`src/rtl/uart_rx_periph.sv`:
```
// -----------------------------------------------------------------------------
// uart_rx_periph -- APB slave UART receiver (8N1, 16x oversampling, RX FIFO)
//
// Purpose:
//   Samples the asynchronous `rx` line through a two-flop synchronizer.
//   Deframes 8N1 characters on ticks from a programmable baud tick generator.
//   Pushes each good byte into a small FIFO that the host reads over APB.
//
// Ports:
//   PCLK      in   system/APB clock (only clock)
//   PRESET    in   asynchronous active-low reset
//   PADDR     in   [4:0] APB byte address
//   PWDATA    in   [31:0] APB write data
//   PWRITE    in   1 = write, 0 = read
//   PENABLE   in   APB access phase
//   PSEL      in   APB slave select
//   PRDATA    out  [31:0] read data (combinational in access phase, else 0)
//   PREADY    out  PSEL & PENABLE (no wait states)
//   rx        in   serial input, idle high
//   irq       out  interrupt, only when UART_RX_IRQ_EN is defined
//
// Register map:
//   0x00 FSR  [0] rx_empty [1] rx_full [2] overrun(W1C) [3] frame_err(W1C) [4] rx_busy
//   0x08 RDR  [7:0] FIFO head; a read pops one entry
//   0x0C BRR  [15:0] PCLK cycles per oversample tick (0 behaves as 1)
//   0x10 UCR  [0] enable [1] rx_enable [2] flush (self-clearing) [3] irq_en
//
// Build option:
//   UART_RX_IRQ_EN : adds the registered `irq` output and UCR[3] irq_en.
//                    When it is undefined, UCR[3] reads 0 and ignores writes.
// -----------------------------------------------------------------------------
`timescale 1ns/1ps
module uart_rx_periph #(
  parameter int FIFO_DEPTH = 4,
  parameter int OVS        = 16
) (
  input  logic        PCLK,
  input  logic        PRESET,
  input  logic [4:0]  PADDR,
  input  logic [31:0] PWDATA,
  input  logic        PWRITE,
  input  logic        PENABLE,
  input  logic        PSEL,
  output logic [31:0] PRDATA,
  output logic        PREADY,
  input  logic        rx
`ifdef UART_RX_IRQ_EN
  ,
  output logic        irq
`endif
);

  localparam int AW = $clog2(FIFO_DEPTH);
  localparam logic [3:0] SMP_MID  = 4'(OVS / 2 - 1);  // mid-point of the start bit
  localparam logic [3:0] SMP_LAST = 4'(OVS - 1);      // one bit period after a mid-point

  typedef enum logic [2:0] {S_IDLE, S_START, S_DATA, S_STOP, S_WAIT} state_t;

  state_t      state_q, state_d;
  logic        rx_meta_q, rx_sync_q;
  logic [15:0] brr_q, tick_cnt_q, tick_cnt_d, tick_max;
  logic        en_q, rx_en_q, run, tick;
  logic [3:0]  smp_q, smp_d;
  logic [2:0]  bit_q, bit_d;
  logic [7:0]  shift_q, shift_d;
  logic        push, frame_evt;
  logic [7:0]  mem_q [FIFO_DEPTH];
  logic [AW:0] wr_ptr_q, rd_ptr_q;
  logic        empty, full, pop, flush, do_push, ovr_evt;
  logic        overrun_q, overrun_d, frame_err_q, frame_err_d;
  logic        acc, wr, rd, sel_fsr, sel_rdr, sel_brr, sel_ucr;
  logic        unused_pwdata;
`ifdef UART_RX_IRQ_EN
  logic        irq_en_q, irq_q;
`endif

  assign unused_pwdata = ^PWDATA[31:16];

  // ---------------- APB decode ----------------
  assign acc     = PSEL & PENABLE;
  assign wr      = acc & PWRITE;
  assign rd      = acc & ~PWRITE;
  assign sel_fsr = (PADDR == 5'h00);
  assign sel_rdr = (PADDR == 5'h08);
  assign sel_brr = (PADDR == 5'h0C);
  assign sel_ucr = (PADDR == 5'h10);
  assign PREADY  = acc;

  // ---------------- FIFO status ----------------
  assign empty   = (wr_ptr_q == rd_ptr_q);
  assign full    = (wr_ptr_q[AW] != rd_ptr_q[AW]) && (wr_ptr_q[AW-1:0] == rd_ptr_q[AW-1:0]);
  assign pop     = rd & sel_rdr & ~empty;
  assign flush   = wr & sel_ucr & PWDATA[2];
  // A simultaneous pop frees a slot, so a push into a full FIFO still lands.
  assign do_push = push & (~full | pop) & ~flush;
  assign ovr_evt = push & full & ~pop & ~flush;

  // ---------------- tick generator ----------------
  assign run      = en_q & rx_en_q;
  assign tick_max = (brr_q == 16'd0) ? 16'd0 : brr_q - 16'd1;
  // >= rather than == so that lowering BRR mid-count still reloads promptly.
  assign tick     = run & (tick_cnt_q >= tick_max);

  always_comb begin
    tick_cnt_d = tick_cnt_q + 16'd1;
    if (!run || tick) tick_cnt_d = 16'd0;
  end

  // ---------------- receive FSM ----------------
  always_comb begin
    state_d   = state_q;
    smp_d     = smp_q;
    bit_d     = bit_q;
    shift_d   = shift_q;
    push      = 1'b0;
    frame_evt = 1'b0;
    if (!run) begin
      state_d = S_IDLE;
    end else if (tick) begin
      case (state_q)
        S_IDLE: begin
          if (!rx_sync_q) begin
            state_d = S_START;
            smp_d   = 4'd0;
          end
        end
        S_START: begin
          smp_d = smp_q + 4'd1;
          if (smp_q == SMP_MID) begin
            smp_d = 4'd0;
            bit_d = 3'd0;
            state_d = rx_sync_q ? S_IDLE : S_DATA;
          end
        end
        S_DATA: begin
          smp_d = smp_q + 4'd1;  // wraps to 0 after SMP_LAST
          if (smp_q == SMP_LAST) begin
            shift_d = {rx_sync_q, shift_q[7:1]};
            bit_d   = bit_q + 3'd1;
            if (bit_q == 3'd7) state_d = S_STOP;
          end
        end
        S_STOP: begin
          smp_d = smp_q + 4'd1;
          if (smp_q == SMP_LAST) begin
            if (rx_sync_q) begin
              push    = 1'b1;
              state_d = S_IDLE;
            end else begin
              frame_evt = 1'b1;
              state_d   = S_WAIT;
            end
          end
        end
        S_WAIT: begin
          if (rx_sync_q) state_d = S_IDLE;
        end
        default: state_d = S_IDLE;
      endcase
    end
  end

  // ---------------- sticky error flags (set beats W1C) ----------------
  always_comb begin
    overrun_d   = overrun_q;
    frame_err_d = frame_err_q;
    if (wr && sel_fsr && PWDATA[2]) overrun_d   = 1'b0;
    if (wr && sel_fsr && PWDATA[3]) frame_err_d = 1'b0;
    if (ovr_evt)   overrun_d   = 1'b1;
    if (frame_evt) frame_err_d = 1'b1;
  end

  // ---------------- state registers ----------------
  always_ff @(posedge PCLK or negedge PRESET) begin
    if (!PRESET) begin
      rx_meta_q   <= 1'b1;
      rx_sync_q   <= 1'b1;
      state_q     <= S_IDLE;
      smp_q       <= 4'd0;
      bit_q       <= 3'd0;
      shift_q     <= 8'd0;
      tick_cnt_q  <= 16'd0;
      brr_q       <= 16'd0;
      en_q        <= 1'b0;
      rx_en_q     <= 1'b0;
      wr_ptr_q    <= '0;
      rd_ptr_q    <= '0;
      overrun_q   <= 1'b0;
      frame_err_q <= 1'b0;
    end else begin
      rx_meta_q   <= rx;
      rx_sync_q   <= rx_meta_q;
      state_q     <= state_d;
      smp_q       <= smp_d;
      bit_q       <= bit_d;
      shift_q     <= shift_d;
      tick_cnt_q  <= tick_cnt_d;
      overrun_q   <= overrun_d;
      frame_err_q <= frame_err_d;
      if (wr && sel_brr) brr_q <= PWDATA[15:0];
      if (wr && sel_ucr) begin
        en_q    <= PWDATA[0];
        rx_en_q <= PWDATA[1];
      end
      if (flush) begin
        wr_ptr_q <= '0;
        rd_ptr_q <= '0;
      end else begin
        if (do_push) wr_ptr_q <= wr_ptr_q + 1'b1;
        if (pop)     rd_ptr_q <= rd_ptr_q + 1'b1;
      end
    end
  end

  // FIFO storage needs no reset; the pointers define validity.
  always_ff @(posedge PCLK) begin
    if (do_push) mem_q[wr_ptr_q[AW-1:0]] <= shift_q;
  end

`ifdef UART_RX_IRQ_EN
  always_ff @(posedge PCLK or negedge PRESET) begin
    if (!PRESET) begin
      irq_en_q <= 1'b0;
      irq_q    <= 1'b0;
    end else begin
      if (wr && sel_ucr) irq_en_q <= PWDATA[3];
      irq_q <= irq_en_q & (~empty | overrun_q | frame_err_q);
    end
  end
  assign irq = irq_q;
`endif

  // ---------------- read mux ----------------
  always_comb begin
    PRDATA = 32'd0;
    if (rd) begin
      if (sel_fsr)
        PRDATA = {27'd0, (state_q != S_IDLE), frame_err_q, overrun_q, full, empty};
      else if (sel_rdr)
        PRDATA = empty ? 32'd0 : {24'd0, mem_q[rd_ptr_q[AW-1:0]]};
      else if (sel_brr)
        PRDATA = {16'd0, brr_q};
      else if (sel_ucr)
`ifdef UART_RX_IRQ_EN
        PRDATA = {28'd0, irq_en_q, 1'b0, rx_en_q, en_q};
`else
        PRDATA = {30'd0, rx_en_q, en_q};
`endif
    end
  end

endmodule

```
`config.mk`:
```
export PLATFORM = asap7
export DESIGN_NAME = uart_rx_periph
export DESIGN_NICKNAME = d
export VERILOG_FILES = /design/src/rtl/uart_rx_periph.sv
export SDC_FILE = /design/constraint.sdc
export NUM_CORES = 1
export LEC_CHECK = 0
export BUFFER_PORTS_ARGS = -buffer_cell BUFx2_ASAP7_75t_R
export CORE_MARGIN = 1
export CORE_UTILIZATION = 50
export CORNER = WC
export DETAILED_ROUTE_END_ITERATION = 12
export PLACE_DENSITY_LB_ADDON = 0.1
export SYNTH_ARGS = -nofsm -noshare
export SYNTH_HDL_FRONTEND = slang
export SYNTH_SLANG_ARGS = --single-unit
```
`constraint.sdc`:
```
# times in ps, capacitances in fF
create_clock -name PCLK -period 730 [get_ports PCLK]
set_clock_uncertainty 5 [all_clocks]
set_input_delay 109.5 -clock PCLK [delete_from_list [all_inputs] [get_ports PCLK]]
set_output_delay 109.5 -clock PCLK [all_outputs]
set_load 10 [all_outputs]
```
==> metrics.csv, run 1 <==
metric,value,unit
RSZ-0062 raised after global routing,no,
Arrival @ worst endpoint,787,ps
grt total ovfl,0,
most numerous cell in the Yosys netlist,NAND2x1,
crit end category,flip-flop,
CTS H-tree lvls,3,
FP Rows,49,
global-route wire length before repair,2863,um
ANT nets after route,0,
TritonCTS Buffers,9,
# clock sinks,94,
Post-DP HPWL,1357,um
"Clk Latency, worst-skew pair",98,ps
n_diodes,0,
crit path time final,721.7,ps
CTS tree,done,
critical path peak fanout,5,
Longest Clk Path Bufs,2,
Area Overhead vs Synth,13.05,%
register area share after synthesis,36.50,%
Worst VDD drop,1586,uV
chip height,15.41,um
pwr dens,2669,nW/um2
asr flop ratio synth,65.96,%
fin nets,865,
status,completed,
share of cells above drive strength 1,35.07,%
YS warnings,1,
Max Cap Viol,0,
Most used DFF post-synth,DFFASRHQNx1,
leading area contributor after synthesis,DFFASRHQNx1,
setup_tns,0,ps
Setup-failing EPs final,0,
DRT Wirelength,1821,um
clk slew on worst S/H paths,47,ps
Worst slew margin,30.94,%
Leak,1206,nW
Max Slew Vio Count,0,
DIE AREA,237.6,um2
Seq cells post-synth,94,
unique cell type count in the Yosys netlist,44,
Initial DRT Pass Iterations,4,
Required @ worst endpoint,795,ps
period utilization,98.86,%
vias in the first global route,6081,
die width,15.41,um
Iteration-0 DRC Markers,177,
fmax,1386,MHz
# DRC,0,
CP Class,reg2reg,
Fin. Hold Viols,0,
Post-Place Cell Area,98.52,um2
Synth area leaders,"DFFASRHQNx1 26%, DFFHQNx1 10%, NAND2x1 7.7%",
via/cell ratio,6.974,
Worst Tran Pin Value,221.0,ps
Synth Cell Area,89.96,um2
DR WL/cell,1.969,um
HP Class,in2async,
post-route cell area,101.7,um2
largest net degree at the start of global routing,36,
Syn Area/Cell,0.1293,um2
CP Launch Type,flip-flop,
core area,176.5,um2
Synth top area share,26.13,%
total global-route track usage,9.106,%
Initial Util,50.98,%
total power,0.2714,mW
gpl congestion,0.6169,
Mapped Cells,696,
Root Driver,BUFx4,
I/O Buffers,43,
Vias,6451,
Synth top cells by count,"79 x NAND2x1, 70 x INVx1, 62 x DFFASRHQNx1",
IO Count,76,
[worst max-delay path, stage by stage (launching register included)]
cell and delay [ps]:
DFFASRHQNx1 115, AND5x2 78, BUFx6f 34, AND2x4 28, XNOR2x2 60, OA211x2 50, AO221x1 47, OA211x2 64
AO211x2 57, AO21x2 54, AOI211x1 44, AO22x1 53
[cell type report]
| cell class | instances | area (um2) |
|---|---|---|
| fill | 977 | 74.77 |
| clock inverter | 6 | 1.050 |
| inverter | 70 | 3.062 |
| tap | 98 | 2.858 |
| clock buffer | 10 | 1.356 |
| multi-input combinational | 469 | 49.15 |
| sequential | 94 | 32.83 |
| tie | 78 | 3.412 |
| timing repair buffer | 100 | 7.975 |
[cells by family after synthesis]
group,after synthesis,synth area share [%]
xor gates and xnor gates,20,3.566
adders and majority gates,2,0.2917
other,2,0.09724
and+or+nand+nor,266,27.54
buffers and inverters,132,9.287
AOI/OAI and AO/OA,180,22.72
DFF,94,36.50
[stage by stage]
stage          setup slack [ps]  hold slack (ps)  utilization, %  std cells
5_1_grt                  0.3211            17.07           57.63        925
3_3_place_gp              12.23            65.24           55.83        905
2_1_floorplan           0.07855            61.66               -        772
4_1_cts                   3.678            22.14           57.29        923
6_report                  8.299            19.52           57.63        925
3_5_place_dp              4.304            66.50           55.83        905
[cells in the final DEF, fill, tap and decap left out, types with 32 or more instances in the layout]
master	synthesis	layout
AO21x1	49	48
DFFASRHQNx1	62	62
NOR2x1	33	33
AND3x1	42	41
DFFHQNx1	32	32
BUFx2	43	85
TIEHIx1	1	62
INVx1	70	70
NAND2x1	79	79
OA21x2	61	61
[path summary, 6_finish.rpt]
| check | startpoint | end | slack (ps) | cells after the start |
|---|---|---|---|---|
| max | brr_q[0] | smp_q[1] | 8 | 11 |
| min | PRESET | tick_cnt_q[8] | 20 | 1 |
| max reg2reg | brr_q[0] | smp_q[1] | 8 | 11 |
| min reg2reg | rx_meta_q | rx_sync_q | 65 | 1 |
| max in group asynchronous | PRESET | rx_sync_q | 538 | 2 |
| min in group PCLK | rx | rx_meta_q | 27 | 2 |
[where the power goes]
part           leakage [nW]  switching [mW]  total [mW]  internal, mW
Combinational           922          0.0398      0.0769        0.0362
Clock                  35.4          0.0455      0.0783        0.0328
Sequential              249         0.00731       0.116         0.109
Total                  1210          0.0926       0.271         0.178
[sequential cells by signal (all words and copies together) (netlist names)]
signal,flops
state_q,3
rx_en_q,1
rx_sync_q,1
frame_err_q,1
overrun_q,1
bit_q,3
smp_q,4
rx_meta_q,1
wr_ptr_q,3
brr_q,16
shift_q,8
rd_ptr_q,3
tick_cnt_q,16
en_q,1
mem_q,32
[metal layers]
| metal | share of wire [%] | wire, um | vias up | GRT usage [%] |
|---|---|---|---|---|
| M6 | 0 | 0 | 0 | 0 |
| M7 | 0 | 0 | - | 0 |
| M3 | 53 | 974 | 278 | 20.51 |
| M5 | 3.0 | 55 | 0 | 2.626 |
| M4 | 6.5 | 118 | 64 | 1.467 |
| M2 | 37 | 673 | 3574 | 19.22 |
| M1 | - | - | 2535 | - |
[what timing repair did]
item                       4_1_cts  5_1_grt
hold buffers                     1        0
pin swaps                        0        9
setup buffers                    1        2
setup endpoints to repair        4       45
resized for setup                2        7
hold endpoints to repair         1        0
gates cloned                     0        1
No activity file was read; power rests on OpenSTA's default activity.
==> run 2: changes to the inputs <==
--- a/config.mk
+++ b/config.mk
@@ -11,6 +11,8 @@
 export CORNER = WC
 export DETAILED_ROUTE_END_ITERATION = 12
 export PLACE_DENSITY_LB_ADDON = 0.1
+export SETUP_SLACK_MARGIN = 10.0
+export SLEW_MARGIN = 10
 export SYNTH_ARGS = -nofsm -noshare
 export SYNTH_HDL_FRONTEND = slang
 export SYNTH_SLANG_ARGS = --single-unit
==> metrics.csv, run 2 (synthesis gave the netlist of run 1 again) <==
metric,value,unit
TritonCTS Buffers,9,
Worst slew margin,31.70,%
Fin. Hold Viols,0,
Post-DP HPWL,1356,um
Post-Place Cell Area,98.40,um2
Final Util,58.32,%
"commonest non-fill, non-tap cell in the layout",BUFx2,
Initial Util,50.98,%
n_diodes,0,
IO Count,76,
CTS tree,done,
post-route cell area,102.9,um2
clk slew on worst S/H paths,48,ps
I/O Buffers,43,
grt total ovfl,0,
die width,15.41,um
fmax,1389,MHz
placed cell count,903,
Finished Layout Cells,935,
reg2reg end,smp_q[0],
CP Launch Type,flip-flop,
Comb pwr share,29.3,%
fin nets,875,
R2R depth,12,
CP Class,reg2reg,
Root Driver,BUFx4,
Worst Tran Pin Value,218.6,ps
via/cell ratio,7.028,
Crit. Startpoint,brr_q[0],
ANT nets after route,0,
CTS H-tree lvls,3,
Leak,1224,nW
Largest register FFs,32,
# fillers,958,
dpl ws,13.05,ps
# DRC,0,
most frequent cells in the layout,"90 x BUFx2, 79 x NAND2x1, 69 x INVx1, 62 x DFFASRHQNx1, 62 x TIEHIx1",
crit path time final,720.1,ps
Longest Clk Path Bufs,2,
DR WL/cell,1.967,um
HP Class,in2async,
Sw Pwr,0.09428,mW
P_int,0.1734,mW
Area Overhead vs Synth,14.39,%
period utilization,98.65,%
DIE AREA,237.6,um2
crit end category,flip-flop,
largest net degree at the start of global routing,40,
Sequential Power Share,43.2,%
critical path peak fanout,5,
"Clk Latency, worst-skew pair",98,ps
RSZ-0062 raised after global routing,yes,
chip height,15.41,um
Vias,6571,
DRT Wirelength,1839,um
Max Cap Viol,0,
Iteration-0 DRC Markers,145,
vias in the first global route,6054,
Max Slew Vio Count,0,
pwr dens,2613,nW/um2
# clock sinks,94,
Initial DRT Pass Iterations,4,
Arrival @ worst endpoint,808,ps
reg-to-reg startpoint,brr_q[0],
Worst VDD drop,1281,uV
Setup-failing EPs final,0,
total global-route track usage,9.122,%
clock group share of total power,27.5,%
global-route wire length before repair,2878,um
FP Rows,49,
Reg2Reg Setup Slack,10,ps
setup ws final,9.877,ps
switching part of the total,35.06,%
total power,0.2689,mW
share of cells above drive strength 1,35.96,%
Required @ worst endpoint,817,ps
status,completed,
gpl congestion,0.6147,
core area,176.5,um2
-- run 2: area by class of cell --
cell class | instances | area (um2) | area share (%)
repair buffers | 110 | 8.894 | 8.643
well taps | 98 | 2.858 | 2.777
tie cells | 78 | 3.412 | 3.315
clock inverters | 6 | 1.502 | 1.459
flip-flops and latches | 94 | 32.83 | 31.91
clock buffers | 10 | 1.123 | 1.091
multi-input cells | 469 | 49.21 | 47.82
inverters | 70 | 3.076 | 2.990
-- run 2: how the worst max path moves through the flow --
stage | end | slack [ps] | depth (start not counted)
2_1_floorplan | state_q[0] | 17 | 12
3_3_place_gp | mem_q[3][0] | 17 | 10
3_5_place_dp | smp_q[2] | 13 | 12
4_1_cts | state_q[0] | 11 | 12
5_1_grt | smp_q[2] | -0.7 | 11
6_report | smp_q[0] | 10 | 12
-- run 2: worst max-delay path, stage by stage, from the launching register on --
cell	delay [ps]
DFFASRHQNx1	108
BUFx6f	35
AND5x2	62
AND3x4	52
XNOR2x2	54
OR3x1	45
OA211x2	55
OA211x2	68
AO211x2	56
AO21x2	54
BUFx6f	30
OR4x1	56
OA21x2	29
-- run 2: power groups by stage --
stage	logic, mW	registers, mW	clock network [mW]
2_1_floorplan	0.0616	0.121	0
3_3_place_gp	0.0758	0.120	0
3_5_place_dp	0.0765	0.120	0
4_1_cts	0.0770	0.116	0.0746
5_1_grt	0.0827	0.117	0.0779
6_report	0.0788	0.116	0.0740
-- run 2: per-layer routing --
metal | GRT usage, % | vias up | share of wire, % | routed length [um]
M1 | - | 2554 | - | -
M2 | 19.15 | 3609 | 36 | 662
M3 | 20.66 | 356 | 54 | 987
M4 | 1.891 | 52 | 7.8 | 143
M5 | 2.186 | 0 | 2.5 | 46
M6 | 0 | 0 | 0 | 0
M7 | 0 | - | 0 | 0
-- run 2: what timing repair did --
action	in CTS	in global routing
hold buffers	1	0
setup buffers	4	10
endpoints found under the hold margin	1	0
resized for setup	3	9
pin swaps	2	15
cloned	0	1
setup endpoints to repair	19	67
-- run 2: through the flow --
step	setup TNS, ps	hold slack (ps)
floorplan	0	61.66
global placement	0	64.93
detailed placement	0	66.23
CTS	0	23.74
global route	-1.703	18.56
finish	0	26.45
==> run 3: changes to the inputs <==
--- a/config.mk
+++ b/config.mk
@@ -5,6 +5,7 @@
 export SDC_FILE = /design/constraint.sdc
 export NUM_CORES = 1
 export LEC_CHECK = 0
+export ABC_AREA = 1
 export BUFFER_PORTS_ARGS = -buffer_cell BUFx2_ASAP7_75t_R
 export CORE_MARGIN = 1
 export CORE_UTILIZATION = 50
==> constraint.sdc (replaced) <==
# times in ps, capacitances in fF
create_clock -name PCLK -period 670 [get_ports PCLK]
set_clock_uncertainty 5 [all_clocks]
set_input_delay 100.5 -clock PCLK [delete_from_list [all_inputs] [get_ports PCLK]]
set_output_delay 100.5 -clock PCLK [all_outputs]
set_load 0.5 [all_outputs]
==> metrics.csv, run 3 <==
metric,value,unit
status,"finished, violations left",
failing checks,negative setup slack,
"commonest non-fill, non-tap cell in the layout",INVx1,
Max Slew Vio Count,0,
Initial Util,50.68,%
grt total ovfl,0,
TritonCTS Buffers,9,
period utilization,104.0,%
critical path peak fanout,18,
leading area contributor after synthesis,DFFASRHQNx1,
setup ws final,-26.63,ps
Mapped Cells,764,
I/O Buffers,43,
Worst VDD drop,1151,uV
CP Class,reg2reg,
"Clk Latency, worst-skew pair",101,ps
DIE AREA,252.5,um2
Worst slew margin,38.23,%
Final Util,60.67,%
Reg2Reg Setup Slack,-27,ps
via/cell ratio,6.444,
post-route cell area,115.5,um2
RSZ-0062 raised after global routing,yes,
Setup-failing EPs final,50,
Synth Cell Area,96.48,um2
Fin. Hold Viols,0,
Post-Place Cell Area,109.1,um2
reg2reg end,mem_q[0][4],
Longest Clk Path Bufs,2,
M4 Wirelength,113,um
Largest register FFs,32,
share of cells above drive strength 1,27.95,%
dpl ws,-43.30,ps
Arrival @ worst endpoint,770,ps
Reg area,32.83,um2
gpl congestion,0.5893,
core area,190.4,um2
HP Class,in2reg,
Initial DRT Pass Iterations,4,
ANT nets after route,0,
YS warnings,1,
largest net degree at the start of global routing,30,
vias in the first global route,6512,
# fillers,1026,
fin nets,997,
M2 wire length,702,um
pwr dens,2506,nW/um2
Required @ worst endpoint,744,ps
R2R depth,17,
asr flop ratio synth,65.96,%
Max Cap Viol,0,
register area share after synthesis,34.03,%
Root Driver,BUFx4,
global-route wire length before repair,3100,um
crit path time final,696.6,ps
Crit. Startpoint,brr_q[7],
reg-to-reg startpoint,brr_q[7],
Worst Tran Pin Value,197.7,ps
Synth top cells by count,"120 x INVx1, 102 x NAND2x1, 66 x OAI21x1",
Synth top area share,24.36,%
multi-input combinational cell area,56.00,um2
CP Launch Type,flip-flop,
IO Count,76,
chip height,15.89,um
most frequent cells in the layout,"117 x INVx1, 102 x BUFx2, 96 x NAND2x1, 66 x OAI21x1",
Syn Area/Cell,0.1263,um2
Iteration-0 DRC Markers,144,
most numerous cell in the Yosys netlist,INVx1,
die width,15.89,um
fmax,1435,MHz
CTS H-tree lvls,3,
crit end category,flip-flop,
Area Overhead vs Synth,19.71,%
Vias,6837,
Seq cells post-synth,94,
DRT Wirelength,1924,um
Synth area leaders,"DFFASRHQNx1 24%, DFFHQNx1 9.7%, NAND2x1 9.2%",
DR WL/cell,1.813,um
unique cell type count in the Yosys netlist,39,
FP Rows,51,
# clock sinks,94,
Most used DFF post-synth,DFFASRHQNx1,
Leak,1408,nW
# DRC,0,
clk slew on worst S/H paths,48,ps
n_diodes,0,
total global-route track usage,9.608,%
M3 wire length,1049,um
Post-DP HPWL,1522,um
CTS tree,done,
Worst setup endpoint,mem_q[0][4],
## run 3: cell count changes after synthesis, moves of 18 or more
cell,delta
NAND2x2,+21
NAND3x1,+27
OA211x2,-23
OAI21x1,+61
OA21x2,-39
NAND2x1,+23
INVx1,+50
NOR2x1,+18
AOI21x1,+18
## run 3: stage by stage
step / power (mW) / instances / hold WS, ps / TNS, ps
3_5_place_dp: 0.1895 / 1022 / 62.64 / -1503
5_1_grt: 0.2987 / 1061 / 6.571 / -2580
6_report: 0.2894 / 1061 / 15.35 / -902.8
2_1_floorplan: 0.1739 / 840 / 52.66 / -2909
3_3_place_gp: 0.1887 / 1022 / 62.91 / -1118
4_1_cts: 0.2887 / 1051 / 1.896 / -1097
## run 3: logic make-up (layout without fill, tap and decap cells)
group	count (synthesis)	in the layout	synth area share [%]
adders and majority gates	1	1	0.1360
AOI/OAI and AO/OA	175	175	19.68
buffers and inverters	160	278	9.022
and+or+nand+nor	314	315	34.05
xor gates and xnor gates	18	18	2.992
DFF	94	94	34.03
other	2	78	0.09068
## run 3: per-layer routing
layer | global-route usage (%) | vias to the layer above | share of wire, %
M1 | - | 2748 | -
M2 | 20.45 | 3773 | 36
M3 | 21.71 | 259 | 55
M4 | 1.600 | 57 | 5.9
M5 | 2.567 | 0 | 3.1
M6 | 0 | 0 | 0
M7 | 0 | - | 0
## run 3: what timing repair did
item | in CTS | in global routing
pin swaps | 16 | 23
hold endpoints to repair | 1 | 3
endpoints found under the setup margin | 77 | 78
resized for setup | 24 | 13
setup buffers | 10 | 9
hold buffers | 1 | 1
gates cloned | 2 | 0
## run 3: where the power goes
part	switching (mW)	total, mW	internal, mW
Combinational	0.0418	0.0747	0.0317
Clock	0.0523	0.100	0.0476
Sequential	0.00475	0.115	0.110
Total	0.0989	0.289	0.189
## run 3: area by class of cell
class                           instances  area share, %
Multi-Input combinational cell        509          48.49
Sequential cell                        94          28.43
Timing Repair Buffer                  140          10.40
Inverter                              122          4.747
Tie cell                               78          2.954
Tap cell                              102          2.575
Clock buffer                           11          1.553
Clock inverter                          5         0.8459
## run 3: worst min-delay path by stage
stage	from	end	slack [ps]	cells after the start
2_1_floorplan	PRESET	rx_meta_q	53	0
3_3_place_gp	rx_meta_q	rx_sync_q	63	1
3_5_place_dp	rx_meta_q	rx_sync_q	63	1
4_1_cts	PRESET	brr_q[5]	2	1
5_1_grt	rx	rx_meta_q	7	2
6_report	rx	rx_meta_q	15	2
## run 3: critical path, cell delays in order, from the launching register on
cell	delay [ps]
DFFASRHQNx1	112
NAND2x1	40
NOR2x2	40
NAND2x2	33
NOR2x2	36
INVx4	24
NAND2x1	28
XOR2x2	56
NAND2x1	15
OAI21x1	22
AOI21x1	21
NOR2x1	26
OAI21x1	31
BUFx3	43
NOR3x2	35
BUFx12f	46
NAND3x1	26
NAND2x2	23
